## src/rtl/ps2_cmd_sched_if.sv

```systemverilog
// Requester, transceiver and scan-code bus bundle for ps2_cmd_sched.
interface ps2_cmd_sched_if;
    logic [2:0]  req_valid;
    logic [23:0] req_cmd;
    logic [2:0]  req_has_arg;
    logic [23:0] req_arg;
    logic [2:0]  req_grant;
    logic        rsp_valid;
    logic [1:0]  rsp_id;
    logic [1:0]  rsp_status;
    logic        tx_start;
    logic [7:0]  tx_byte;
    logic        tx_busy;
    logic        tx_done;
    logic        rx_valid;
    logic [7:0]  rx_byte;
    logic        scan_valid;
    logic [7:0]  scan_byte;
    logic        busy;

    // Scheduler side: drives grants, responses, transmit and scan outputs.
    modport master (
        input  req_valid, req_cmd, req_has_arg, req_arg,
        input  tx_busy, tx_done, rx_valid, rx_byte,
        output req_grant, rsp_valid, rsp_id, rsp_status,
        output tx_start, tx_byte, scan_valid, scan_byte, busy
    );

    // Environment side: requesters, transceiver and scan-code decoder.
    modport slave (
        output req_valid, req_cmd, req_has_arg, req_arg,
        output tx_busy, tx_done, rx_valid, rx_byte,
        input  req_grant, rsp_valid, rsp_id, rsp_status,
        input  tx_start, tx_byte, scan_valid, scan_byte, busy
    );
endinterface

```

## src/rtl/ps2_cmd_sched.sv

```systemverilog
// PS/2 host-command scheduler: round-robin grant, command/argument send,
// ACK/resend/timeout handling and forwarding of non-protocol receive bytes.
module ps2_cmd_sched #(
    parameter int unsigned TIMEOUT_CYC = 1000000,
    parameter int unsigned MAX_RETRY   = 3,
    parameter int unsigned TMR_W       = 20
) (
    input  logic           clk,
    input  logic           rst,
    ps2_cmd_sched_if.master bus
);

    localparam logic [7:0]       BYTE_ACK    = 8'hFA;
    localparam logic [7:0]       BYTE_RESEND = 8'hFE;
    localparam logic [1:0]       ST_OK       = 2'b00;
    localparam logic [1:0]       ST_RETRY    = 2'b01;
    localparam logic [1:0]       ST_TMO      = 2'b10;
    localparam logic [1:0]       RETRY_MAX   = 2'(MAX_RETRY);
    localparam logic [TMR_W-1:0] TMR_LAST    = TMR_W'(TIMEOUT_CYC - 1);

    typedef enum logic [2:0] {
        IDLE     = 3'd0,
        SEND_CMD = 3'd1,
        WAIT_CMD = 3'd2,
        SEND_ARG = 3'd3,
        WAIT_ARG = 3'd4,
        RESP     = 3'd5
    } state_t;

    state_t           state;
    logic [1:0]       rr_ptr;
    logic [1:0]       retry_cnt;
    logic [1:0]       cur_id;
    logic [7:0]       cur_cmd;
    logic [7:0]       cur_arg;
    logic             cur_has_arg;
    logic             sent;
    logic [TMR_W-1:0] timer;

    logic             win_found;
    logic [1:0]       win_idx;
    logic [1:0]       next_ptr;
    logic [2:0]       cand;
    logic             in_wait;
    logic             rx_ack;
    logic             rx_resend;
    logic             fwd;
    logic             rsp_fire;
    logic [1:0]       rsp_code;

    // Round-robin search starting at rr_ptr; the lowest offset with a request wins.
    always_comb begin
        win_found = 1'b0;
        win_idx   = 2'd0;
        cand      = 3'd0;
        for (int k = 2; k >= 0; k--) begin
            cand = {1'b0, rr_ptr} + 3'(k);
            if (cand >= 3'd3) begin
                cand = cand - 3'd3;
            end
            if (bus.req_valid[cand[1:0]]) begin
                win_found = 1'b1;
                win_idx   = cand[1:0];
            end
        end
        next_ptr = (win_idx == 2'd2) ? 2'd0 : win_idx + 2'd1;
    end

    // Protocol byte decode and end-of-transaction decision while waiting.
    always_comb begin
        in_wait   = (state == WAIT_CMD) || (state == WAIT_ARG);
        rx_ack    = bus.rx_valid && (bus.rx_byte == BYTE_ACK);
        rx_resend = bus.rx_valid && (bus.rx_byte == BYTE_RESEND);
        fwd       = bus.rx_valid && !(in_wait && (rx_ack || rx_resend));
        rsp_fire  = 1'b0;
        rsp_code  = ST_OK;
        if (in_wait) begin
            if (rx_ack) begin
                rsp_fire = !((state == WAIT_CMD) && cur_has_arg);
            end else if (rx_resend) begin
                if (retry_cnt >= RETRY_MAX) begin
                    rsp_fire = 1'b1;
                    rsp_code = ST_RETRY;
                end
            end else if (timer == TMR_LAST) begin
                rsp_fire = 1'b1;
                rsp_code = ST_TMO;
            end
        end
    end

    // Transaction FSM with registered outputs.
    always_ff @(posedge clk) begin
        if (rst) begin
            state          <= IDLE;
            rr_ptr         <= 2'd0;
            retry_cnt      <= 2'd0;
            cur_id         <= 2'd0;
            cur_cmd        <= 8'd0;
            cur_arg        <= 8'd0;
            cur_has_arg    <= 1'b0;
            sent           <= 1'b0;
            timer          <= '0;
            bus.req_grant  <= 3'd0;
            bus.rsp_valid  <= 1'b0;
            bus.rsp_id     <= 2'd0;
            bus.rsp_status <= 2'd0;
            bus.tx_start   <= 1'b0;
            bus.tx_byte    <= 8'd0;
            bus.scan_valid <= 1'b0;
            bus.scan_byte  <= 8'd0;
            bus.busy       <= 1'b0;
        end else begin
            bus.req_grant  <= 3'd0;
            bus.rsp_valid  <= 1'b0;
            bus.tx_start   <= 1'b0;
            bus.scan_valid <= fwd;
            if (fwd) begin
                bus.scan_byte <= bus.rx_byte;
            end

            case (state)
                IDLE: begin
                    if (win_found) begin
                        bus.req_grant <= 3'b001 << win_idx;
                        cur_id        <= win_idx;
                        cur_cmd       <= bus.req_cmd[{win_idx, 3'b000} +: 8];
                        cur_arg       <= bus.req_arg[{win_idx, 3'b000} +: 8];
                        cur_has_arg   <= bus.req_has_arg[win_idx];
                        rr_ptr        <= next_ptr;
                        retry_cnt     <= 2'd0;
                        sent          <= 1'b0;
                        bus.busy      <= 1'b1;
                        state         <= SEND_CMD;
                    end
                end
                SEND_CMD, SEND_ARG: begin
                    if (!sent) begin
                        if (!bus.tx_busy) begin
                            bus.tx_start <= 1'b1;
                            bus.tx_byte  <= (state == SEND_CMD) ? cur_cmd : cur_arg;
                            sent         <= 1'b1;
                        end
                    end else if (bus.tx_done) begin
                        sent  <= 1'b0;
                        timer <= '0;
                        state <= (state == SEND_CMD) ? WAIT_CMD : WAIT_ARG;
                    end
                end
                WAIT_CMD, WAIT_ARG: begin
                    if (rsp_fire) begin
                        bus.rsp_valid  <= 1'b1;
                        bus.rsp_id     <= cur_id;
                        bus.rsp_status <= rsp_code;
                        state          <= RESP;
                    end else if (rx_ack) begin
                        retry_cnt <= 2'd0;
                        state     <= SEND_ARG;
                    end else if (rx_resend) begin
                        retry_cnt <= retry_cnt + 2'd1;
                        state     <= (state == WAIT_CMD) ? SEND_CMD : SEND_ARG;
                    end else begin
                        timer <= timer + TMR_W'(1);
                    end
                end
                RESP: begin
                    bus.busy <= 1'b0;
                    state    <= IDLE;
                end
                default: begin
                    bus.busy <= 1'b0;
                    state    <= IDLE;
                end
            endcase
        end
    end

endmodule

```

## src/flat_wrapper.sv

```systemverilog
// flat-port wrapper written by rule: the top's interface ports become plain ports
module ps2_cmd_sched_flat 
#(
    parameter int unsigned TIMEOUT_CYC = 1000000,
    parameter int unsigned MAX_RETRY   = 3,
    parameter int unsigned TMR_W       = 20
)
  (clk, rst, bus_req_valid, bus_req_cmd, bus_req_has_arg, bus_req_arg, bus_tx_busy, bus_tx_done, bus_rx_valid, bus_rx_byte, bus_req_grant, bus_rsp_valid, bus_rsp_id, bus_rsp_status, bus_tx_start, bus_tx_byte, bus_scan_valid, bus_scan_byte, bus_busy);
  ps2_cmd_sched_if bus_i ();
  input  logic clk;
  input  logic rst;
  input wire logic [$bits(bus_i.req_valid)-1:0] bus_req_valid;
  input wire logic [$bits(bus_i.req_cmd)-1:0] bus_req_cmd;
  input wire logic [$bits(bus_i.req_has_arg)-1:0] bus_req_has_arg;
  input wire logic [$bits(bus_i.req_arg)-1:0] bus_req_arg;
  input wire logic [$bits(bus_i.tx_busy)-1:0] bus_tx_busy;
  input wire logic [$bits(bus_i.tx_done)-1:0] bus_tx_done;
  input wire logic [$bits(bus_i.rx_valid)-1:0] bus_rx_valid;
  input wire logic [$bits(bus_i.rx_byte)-1:0] bus_rx_byte;
  output wire logic [$bits(bus_i.req_grant)-1:0] bus_req_grant;
  output wire logic [$bits(bus_i.rsp_valid)-1:0] bus_rsp_valid;
  output wire logic [$bits(bus_i.rsp_id)-1:0] bus_rsp_id;
  output wire logic [$bits(bus_i.rsp_status)-1:0] bus_rsp_status;
  output wire logic [$bits(bus_i.tx_start)-1:0] bus_tx_start;
  output wire logic [$bits(bus_i.tx_byte)-1:0] bus_tx_byte;
  output wire logic [$bits(bus_i.scan_valid)-1:0] bus_scan_valid;
  output wire logic [$bits(bus_i.scan_byte)-1:0] bus_scan_byte;
  output wire logic [$bits(bus_i.busy)-1:0] bus_busy;
  assign bus_i.req_valid = bus_req_valid;
  assign bus_i.req_cmd = bus_req_cmd;
  assign bus_i.req_has_arg = bus_req_has_arg;
  assign bus_i.req_arg = bus_req_arg;
  assign bus_i.tx_busy = bus_tx_busy;
  assign bus_i.tx_done = bus_tx_done;
  assign bus_i.rx_valid = bus_rx_valid;
  assign bus_i.rx_byte = bus_rx_byte;
  assign bus_req_grant = bus_i.req_grant;
  assign bus_rsp_valid = bus_i.rsp_valid;
  assign bus_rsp_id = bus_i.rsp_id;
  assign bus_rsp_status = bus_i.rsp_status;
  assign bus_tx_start = bus_i.tx_start;
  assign bus_tx_byte = bus_i.tx_byte;
  assign bus_scan_valid = bus_i.scan_valid;
  assign bus_scan_byte = bus_i.scan_byte;
  assign bus_busy = bus_i.busy;
  ps2_cmd_sched #(.TIMEOUT_CYC(TIMEOUT_CYC), .MAX_RETRY(MAX_RETRY), .TMR_W(TMR_W)) u_core (.clk(clk), .rst(rst), .bus(bus_i));
endmodule
```

## config.mk

```make
export PLATFORM = asap7
export DESIGN_NAME = ps2_cmd_sched_flat
export DESIGN_NICKNAME = d
export VERILOG_FILES = /design/src/rtl/ps2_cmd_sched_if.sv /design/src/rtl/ps2_cmd_sched.sv /design/src/flat_wrapper.sv
export SDC_FILE = /design/constraint.sdc
export NUM_CORES = 1
export LEC_CHECK = 0
export BUFFER_PORTS_ARGS = -buffer_cell BUFx2_ASAP7_75t_R
export CAP_MARGIN = 20
export CORE_AREA = 1 1 13.7 13.9
export CORNER = BC
export CTS_CLUSTER_DIAMETER = 40
export DETAILED_ROUTE_END_ITERATION = 10
export DIE_AREA = 0 0 14.7 14.9
export PLACE_DENSITY = 0.62
export SYNTH_ARGS = -nofsm -noshare
export SYNTH_HDL_FRONTEND = slang
export SYNTH_SLANG_ARGS = --single-unit
```

## constraint.sdc

```tcl
# times in ps, capacitances in fF
create_clock -name clk -period 230 [get_ports clk]
set_clock_uncertainty 20 [all_clocks]
set_input_delay 46 -clock clk [delete_from_list [all_inputs] [get_ports clk]]
set_output_delay 46 -clock clk [all_outputs]
set_load 1 [all_outputs]
```

After elaboration in Yosys (flattened, before gate mapping)

Cells that the tools add are included.

Order comparisons: 8
Add/sub/neg operators: 8
Multiplexer cells: 57
Shifts and indexed selects: 3
Bitwise gates (word level): 7
Equality and inequality tests: 16
Reduce and logical (&&, ||, !) cells: 27

Operators with widths:

| kind                  | number |
|---|---|
| $mux 20               | 5 |
| $shiftx 24x6->8       | 2 |
| $pmux 20 s2           | 1 |
| $mux 2                | 16 |
| $mux 3                | 7 |
| $add 20x1->20 const B | 1 |
| $eq 20x20->1 const B  | 1 |
| $mux 1                | 19 |
| $eq 8x8->1 const B    | 2 |
| $lt 2x3->1 const B    | 4 |
| $pmux 3 s3            | 1 |
| $bmux 1 s2            | 4 |
| $mux 8                | 1 |
| $ne 2x2->1 const B    | 4 |
| $reduce_and 2->1      | 4 |
| $reduce_and 4->1      | 2 |
| $not 1->1             | 7 |
| $eq 3x2->1 const B    | 2 |
| $ge 3x2->1 const B    | 2 |
| $reduce_and 6->1      | 1 |
| $reduce_bool 2->1     | 3 |
| $reduce_or 2->1       | 3 |
| $reduce_or 3->1       | 2 |
| $sub 2x2->2 const B   | 3 |
| other kinds (19)      | 29 |

Register bits after elaboration: 74
Input port bits: 67
Logic and storage cells: 144

Longest topological paths before layout

Gate-level depths: netlist of run 1.

Word-level depth: 10
Mapped depth: 8
Mapped depth without buffers: 6

Worst setup path before layout of run 1

No wires, ideal clock.

Path type: reg-to-reg
Start: register u_core.timer[0]
End: register u_core.timer[19]
Cell stages (with the launch flop): 8
Setup slack: -31.3 ps
Data arrival time: 226.0 ps
Required time: 194.7 ps
Setup time: 15.3 ps
Path buffers: 1
Path through: DFFHQNx1 > OR3x2 > OR5x1 > OR3x2 > OR4x1 > BUFx6f > OAI21x1 > AND3x2

Word-level cells in the longest chain between the ends: 7
Elaborated cells between the ends (all ways): 12

RTL lines:

| item                                                                  | line                 | source |
|---|---|---|
| start, declared                                                       | ps2_cmd_sched.sv:38  | `logic [TMR_W-1:0] timer;` |
| start signal, assigned                                                | ps2_cmd_sched.sv:163 | `timer <= timer + TMR_W'(1);` |
| parallel branches: the longest is 7 deep, another holds $add 20x1->20 | n/a                  |  |

Parallel ways; which one is timed is not known. The select of a mux whose other input is x is not followed.
A chain may end at the register's enable or synchronous reset.

Worst setup path in the final report of run 1

Start: register u_core.timer[0]
End: register u_core.timer[18]

The elaborated chain is that of the path after synthesis.

==> results of run 1 <==
metal layers:
metal  wire length, microns  part of all wire (%)  up-vias  global-route usage, %
M1                        -                     -     1943                      -
M3                      604                    48      212                   14.3
M6                        0                     0        0                      0
M5                       50                   4.0        0                   2.38
M2                      488                    39     2449                   14.8
M4                      112                   8.9       51                   3.36
M7                        0                     0        -                      0
cells by family after synthesis:
logic type / after synthesis / share of synthesized area, %
buffers and inverters: 100 / 9.47
DFF: 73 / 38.5
and+or+nand+nor: 152 / 25.5
AOI/OAI and AO/OA: 124 / 26.2
xor gates and xnor gates: 1 / 0.290
state kept, by name, summed over array words and instances (netlist names):
register               count
u_core.timer              20
u_core.bus.scan_valid      1
u_core.sent                1
u_core.rr_ptr              2
u_core.bus.req_grant       3
u_core.state               3
u_core.bus.rsp_valid       1
u_core.bus.tx_start        1
u_core.cur_cmd             8
u_core.retry_cnt           2
u_core.cur_has_arg         1
u_core.bus.tx_byte         8
u_core.cur_id              1
u_core.cur_arg             8
u_core.bus.scan_byte       8
u_core.bus.busy            1
u_core.bus.rsp_status      2
u_core.bus.rsp_id          2
synth_stat cells, drive strengths merged:
cell and number:
AND3 14, NOR3 1, INV 73, AO21 22
OR5 4, AOI21 11, NOR2 11, OAI21 10
OA21 17, AOI221 1, AOI211 9, OA211 26
AO221 10, OA22 1, AND4 8, OR4 8
NAND3 1, XOR2 1, AND5 5, AO32 17
AND2 29, OR2 9, BUF 27, DFFHQN 73
NAND2 23, OR3 39
critical path: cells and delay by family (launching register included):
family | cells | cell delay, ps
and+or+nand+nor | 4 | 121
DFF | 1 | 41
AOI/OAI and AO/OA | 2 | 28
buffers and inverters | 1 | 17
worst paths after layout:
| kind | start | endpoint |
|---|---|---|
| worst max register to register | u_core.timer[0] | u_core.timer[18] |
| worst max-delay path | u_core.timer[0] | u_core.timer[18] |
| worst min register to register | u_core.bus.tx_byte[7] | u_core.bus.tx_byte[7] |
| worst min-delay path | bus_req_cmd[2] | u_core.cur_cmd[2] |
final cells by class:
class                           instances  share of cell area, %
Inverter                               73                   4.24
Sequential cell                        73                   28.3
Multi-Input combinational cell        277                   39.3
Timing Repair Buffer                  196                   21.3
Clock buffer                           10                   1.80
Clock inverter                          6                   1.43
Tap cell                               94                   3.64
per-stage QoR:
step	utilization (%)	area, sq um	power, uW	cells	TNS [ps]
floorplan	-	55.7	1190	450	-130
global placement	43.8	70.3	1380	688	-380
detailed placement	43.8	70.3	1390	688	-463
CTS	46.6	74.7	1780	726	-45.7
global route	46.9	75.3	1850	729	-49.0
finish	46.9	75.3	1790	729	-24.3
power breakdown:
group | switching (uW) | leakage [uW] | internal [uW]
combinational | 363 | 0.0377 | 385
sequential | 41.9 | 0.0119 | 616
clock | 212 | 0.00169 | 175
repair_timing:
item | 4_1_cts | 5_1_grt
hold buffers | 17 | 1
endpoints found under the setup margin | 16 | 26
pin swaps | 9 | 8
setup buffers | 6 | 2
endpoints found under the hold margin | 12 | 1
gates resized for setup | 3 | 9
==> tab_implementation.tex, run 1 <==
\begin{tabular}{lr}
\hline
Metric & Value \\
\hline
\multicolumn{2}{l}{\textbf{Floorplanning}} \\
Effective utilization at floorplan & between 30\% and 40\% \\
Width of the chip & 14.7 microns \\
Top Ports & 94 \\
Core outline area & approximately 160 sq um \\
Vertical extent of the die & roughly 15 microns \\
Number of rows in the core area & 47 \\
DIE AREA & between 200 and 250 sq um \\
\multicolumn{2}{l}{\textbf{Synthesis}} \\
Synth unique cells & 31 \\
Number of nets in the synthesized netlist & slightly above 500 \\
Number of warning messages in the yosys log & 1 \\
Netlist area before placement & 55.3 sq um \\
Mean Syn Cell Area & approximately 0.12 sq um \\
Sequential-to-total area share from yosys stat & 38.5\% \\
Top post-synthesis cells by area & DFFHQNx1\_ASAP7\_75t\_R (39\%), INVx1\_ASAP7\_75t\_R (5.8\%), OA211x2\_ASAP7\_75t\_R (5.5\%), OR3x1\_ASAP7\_75t\_R (5.4\%), AND2x2\_ASAP7\_75t\_R (4.6\%) \\
Synthesis-stage register bit count & 73 \\
Leading area contributor after synthesis & DFFHQNx1\_ASAP7\_75t\_R \\
Gate Count Post-Synth & 450 \\
Post-synth top area share & approximately two fifths \\
\multicolumn{2}{l}{\textbf{Clocking}} \\
Clock Pin Slew Worst Setup and Hold Paths & $\sim$21 ps \\
Total number of H-tree levels & 3 \\
CTS tree & built \\
Clock latency reported for the late side of the worst-skew pair & roughly 50 ps \\
CTS root buffer & BUFx4\_ASAP7\_75t\_R \\
Maximum root-to-sink buffer count & 2 \\
Num CTS Buffers & 9 \\
Number of sinks driven by the clock tree & 73 \\
\multicolumn{2}{l}{\textbf{STA}} \\
Part of the cycle the worst path needs & 103\% \\
Setup Viol. Count Final & 4 \\
Worst Tran Pin Value & between 60 and 70 ps \\
Worst setup margin & -7.26 ps \\
RSZ-0062 raised after global routing & true \\
Worst slew margin & about 79\% \\
Fin crit period & between 200 and 250 ps \\
Fin. Hold Viols & 0 \\
Max-slew violations & 0 \\
Worst hold slack after final layout & approximately 2.0 ps \\
Achievable Freq & between 4000 and 5000 MHz \\
\multicolumn{2}{l}{\textbf{Power}} \\
Worst VDD drop & 6.06 mV \\
Leakage power figure & between 0.05 and 0.06 uW \\
Ratio of total power to cell area & about 24000 nW/um\^{}2 \\
\multicolumn{2}{l}{\textbf{Worst setup path}} \\
Kind of capture point of the worst setup path & register \\
Slowest cell on crit path & DFFHQNx1\_ASAP7\_75t\_R \\
Worst-case register-to-register setup slack & -7 ps \\
Arrival time of data at the critical path endpoint & about 260 ps \\
Critical Path Start Type & register \\
Cell chain of the critical path & OR3x2 -> OR5x1 -> OR3x2 -> OR4x1 -> BUFx6f -> OAI21x1 -> OA211x2 \\
Cell depth of the worst flop-to-flop path & 7 \\
Required @ worst endpoint & between 200 and 300 ps \\
Startpoint-to-endpoint class of the critical path & reg -> reg \\
Top fanout value on the critical path & 5 \\
Delay of the slowest cell on the worst path & a little over 40 ps \\
Most used cell, CP & OR3x2\_ASAP7\_75t\_R \\
\multicolumn{2}{l}{\textbf{Routing}} \\
Vias after detailed routing & 4655 \\
Via/cell ratio & approximately 6.4 \\
First-pass detailed-route iteration total & 4 \\
Average wire per cell in the routed design & about 1.7 microns \\
Detail Route Antenna Nets & 0 \\
Detailed-route wire length & around 1300 microns \\
Post-detailed-route DRC marker count & 0 \\
1st-iter DRT viols & 128 \\
\multicolumn{2}{l}{\textbf{GRT}} \\
Largest net degree at the start of global routing & 22 \\
Number of global-route vias before repair & between 4000 and 5000 \\
Remaining global-route overflow & 0 \\
All-Layer GR Usage & under 10\% \\
Global-route wire length before repair & between 2000 and 2500 microns \\
\multicolumn{2}{l}{\textbf{Final layout}} \\
\# nets final & $\sim$700 \\
Area of all sequential standard cells & 21.3 sq um \\
Count of inserted antenna diode cells & 0 \\
Area taken by multi-input logic gates & just under 30 sq um \\
Fill cells & roughly 810 \\
Syn-to-layout area delta & 36.1\% \\
Most used cells in the layout excluding fill and tap cells & BUFx2\_ASAP7\_75t\_R (111), BUFx3\_ASAP7\_75t\_R (76), INVx1\_ASAP7\_75t\_R (73), DFFHQNx1\_ASAP7\_75t\_R (72), OR3x1\_ASAP7\_75t\_R (33) \\
Most common cell after layout, fill and taps aside & BUFx2\_ASAP7\_75t\_R \\
Share of cells above drive strength 1 & between 40 and 50\% \\
\multicolumn{2}{l}{\textbf{Placed design}} \\
Half-perimeter wire length after placement & 990 microns \\
Buffers on Ports & between 90 and 100 \\
GP Congestion & 0.577 \\
Setup Slack @ Placement & -21.5 ps \\
\multicolumn{2}{l}{\textbf{Worst hold path}} \\
Cell depth of the worst min-delay path & 3 \\
Path type of the worst min-delay path & in -> reg \\
\multicolumn{2}{l}{\textbf{Run status}} \\
Failing checks & negative setup slack \\
Status & finished, violations left \\
\multicolumn{2}{l}{\textbf{Run}} \\
MaxCap Viol Count & 0 \\
\hline
\end{tabular}
No activity file was read; power rests on OpenSTA's default activity.
==> run 2, diff against run 1 <==
- CORE_AREA: 1 1 13.7 13.9 -> 1 1 12.9 13.1
- DIE_AREA: 0 0 14.7 14.9 -> 0 0 13.9 14.1
- PLACE_DENSITY: 0.62 -> 0.68
==> run 2 against run 1 <==
Against the previous run:
- via count rose by 1.8%
- cell area rose by 0.21%
- critical endpoint is now u_core.state[2]
- largest power group unchanged
- highest routed layer unchanged
- maximum frequency rose by 1.1%
- count of clock-buffer cells in the layout rose by 3
- critical path depth rose by 1
- register-to-register slack improved by 3 ps
- the flow still finishes with violations (negative setup slack)
- non-clock buffer count rose by 3
==> tab_implementation.tex, run 2 (synthesis gave the netlist of run 1 again) <==
\begin{tabular}{lr}
\hline
Metric & Value \\
\hline
\multicolumn{2}{l}{\textbf{Final layout}} \\
Max FFs per register & 20 \\
Most used cells in the layout excluding fill and tap cells & BUFx2\_ASAP7\_75t\_R (111), BUFx3\_ASAP7\_75t\_R (79), INVx1\_ASAP7\_75t\_R (72), DFFHQNx1\_ASAP7\_75t\_R (72), OR3x1\_ASAP7\_75t\_R (33) \\
\# nets final & 703 \\
Register name with the most flops & u\_core.timer \\
Most common cell after layout, fill and taps aside & BUFx2\_ASAP7\_75t\_R \\
Share of cells above drive strength 1 & 49.5\% \\
Syn-to-layout area delta & 36.4\% \\
Count of inserted antenna diode cells & 0 \\
Share of the core filled with cells & a little over half \\
\multicolumn{2}{l}{\textbf{Power}} \\
PnR Total Power & between 1500 and 2000 uW \\
Leakage power figure & roughly 0.052 uW \\
Worst VDD drop & $\sim$4.5 mV \\
Ratio of total power to cell area & between 20000 and 25000 nW/um\^{}2 \\
\multicolumn{2}{l}{\textbf{Worst setup path}} \\
Arrival time of data at the critical path endpoint & $\sim$250 ps \\
Cell depth of the worst flop-to-flop path & 8 \\
Buf+Inv Stages, Crit Path & 2 \\
Kind of capture point of the worst setup path & register \\
Required @ worst endpoint & 250 ps \\
Startpoint-to-endpoint class of the critical path & reg -> reg \\
Slowest cell on crit path & DFFHQNx1\_ASAP7\_75t\_R \\
Cell chain of the critical path & BUFx3 -> AND4x1 -> AND5x1 -> AND4x1 -> BUFx3 -> OA21x2 -> OA211x2 -> OA21x2 \\
Top fanout value on the critical path & 5 \\
Delay of the slowest cell on the worst path & roughly 41 ps \\
CP top delay family & simple AND/OR/NAND/NOR gates \\
Critical path depth in cells & 8 \\
Critical Path Start Type & register \\
\multicolumn{2}{l}{\textbf{STA}} \\
Achievable Freq & $\sim$4300 MHz \\
Fin crit period & approximately 230 ps \\
Worst setup margin & -4.59 ps \\
Setup Viol. Count Final & 14 \\
RSZ-0062 raised after global routing & true \\
Worst Tran Pin Value & $\sim$66 ps \\
Worst slew margin & a little under 80\% \\
Fin. Hold Viols & 0 \\
Max-slew violations & 0 \\
Part of the cycle the worst path needs & 102\% \\
\multicolumn{2}{l}{\textbf{Routing}} \\
Via/cell ratio & 6.50 \\
Vias after detailed routing & between 4000 and 5000 \\
Detail Route Antenna Nets & 0 \\
Detailed-route wire length & $\sim$1300 microns \\
First-pass detailed-route iteration total & 4 \\
1st-iter DRT viols & 115 \\
Post-detailed-route DRC marker count & 0 \\
Average wire per cell in the routed design & 1.73 microns \\
\multicolumn{2}{l}{\textbf{GRT}} \\
Number of global-route vias before repair & 4614 \\
Remaining global-route overflow & 0 \\
Global-route wire length before repair & between 2000 and 2500 microns \\
Largest net degree at the start of global routing & 22 \\
All-Layer GR Usage & between 8 and 9\% \\
\multicolumn{2}{l}{\textbf{Floorplanning}} \\
DIE AREA & a little under 200 sq um \\
Top Ports & 94 \\
Width of the chip & about 14 microns \\
Core outline area & 140 sq um \\
Vertical extent of the die & roughly 14 microns \\
Number of rows in the core area & 44 \\
Effective utilization at floorplan & between 30\% and 40\% \\
\multicolumn{2}{l}{\textbf{Worst hold path}} \\
Path type of the worst min-delay path & in -> reg \\
Cell depth of the worst min-delay path & 3 \\
\multicolumn{2}{l}{\textbf{Clocking}} \\
Maximum root-to-sink buffer count & 2 \\
Num CTS Buffers & 9 \\
Number of sinks driven by the clock tree & 73 \\
Clock Pin Slew Worst Setup and Hold Paths & between 15 and 20 ps \\
Total number of H-tree levels & 3 \\
CTS root buffer & BUFx4\_ASAP7\_75t\_R \\
Clock latency reported for the late side of the worst-skew pair & roughly 47 ps \\
CTS tree & built \\
\multicolumn{2}{l}{\textbf{Run status}} \\
Failing checks & negative setup slack \\
Status & finished, violations left \\
\multicolumn{2}{l}{\textbf{Run}} \\
MaxCap Viol Count & 0 \\
\multicolumn{2}{l}{\textbf{Placed design}} \\
Half-perimeter wire length after placement & a little under 1000 microns \\
GP Congestion & about 0.56 \\
Buffers on Ports & between 90 and 100 \\
\hline
\end{tabular}
-- run 2: layout make-up --
cell class,count,area [sq um]
Timing Repair Buffer,199,16.3
Sequential cell,73,21.3
Clock buffer,13,1.78
Fill cell,686,65.1
Inverter,73,3.21
Tap cell,88,2.57
Clock inverter,3,0.219
Multi-Input combinational cell,280,30.0
-- run 2: path summary, 6_finish.rpt --
path,from,slack [ps],endpoint
setup / recovery,u_core.timer[11],-5,u_core.state[2]
hold / removal,bus_req_cmd[3],4,u_core.cur_cmd[3]
setup reg to reg,u_core.timer[11],-5,u_core.state[2]
hold reg to reg,u_core.bus.tx_byte[2],20,u_core.bus.tx_byte[2]
-- run 2: where the power goes --
group	switching (uW)	internal, uW
clock network	179	203
registers	41.6	618
logic	379	425
total	600	1240
-- run 2: timing repair --
item                                   4_1_cts  5_1_grt
setup endpoints to repair                   24       23
gates cloned                                 3        0
endpoints found under the hold margin       11        0
pin swaps                                    8        9
hold buffers                                17        0
gates resized for setup                      9        9
setup buffers                                7        4
-- run 2: per-stage QoR --
step	setup WS [ps]	std cells	cell area, sq um	TNS, ps	hold slack (ps)
global placement	-20.1	682	70.0	-344	20.2
floorplan	-30.7	450	55.7	-130	15.0
CTS	-2.86	725	74.5	-8.19	3.00
global route	-9.66	729	75.4	-106	2.05
detailed placement	-23.8	682	70.0	-387	20.2
finish	-4.59	729	75.4	-26.0	4.44
-- run 2: worst reg2reg max path: stages (launching register included) --
cell and delay [ps]:
DFFHQNx1_ASAP7_75t_R 41, BUFx3_ASAP7_75t_R 16, AND4x1_ASAP7_75t_R 20, AND5x1_ASAP7_75t_R 30, AND4x1_ASAP7_75t_R 26, BUFx3_ASAP7_75t_R 15, OA21x2_ASAP7_75t_R 22, OA211x2_ASAP7_75t_R 23
OA21x2_ASAP7_75t_R 15
-- run 2: layer usage --
layer,share of wire [%],track usage (%),routed length (microns)
M7,0,0,0
M2,37,16.0,469
M5,4.8,3.34,60
M6,0,0,0
M3,49,16.7,615
M4,9.3,3.30,118
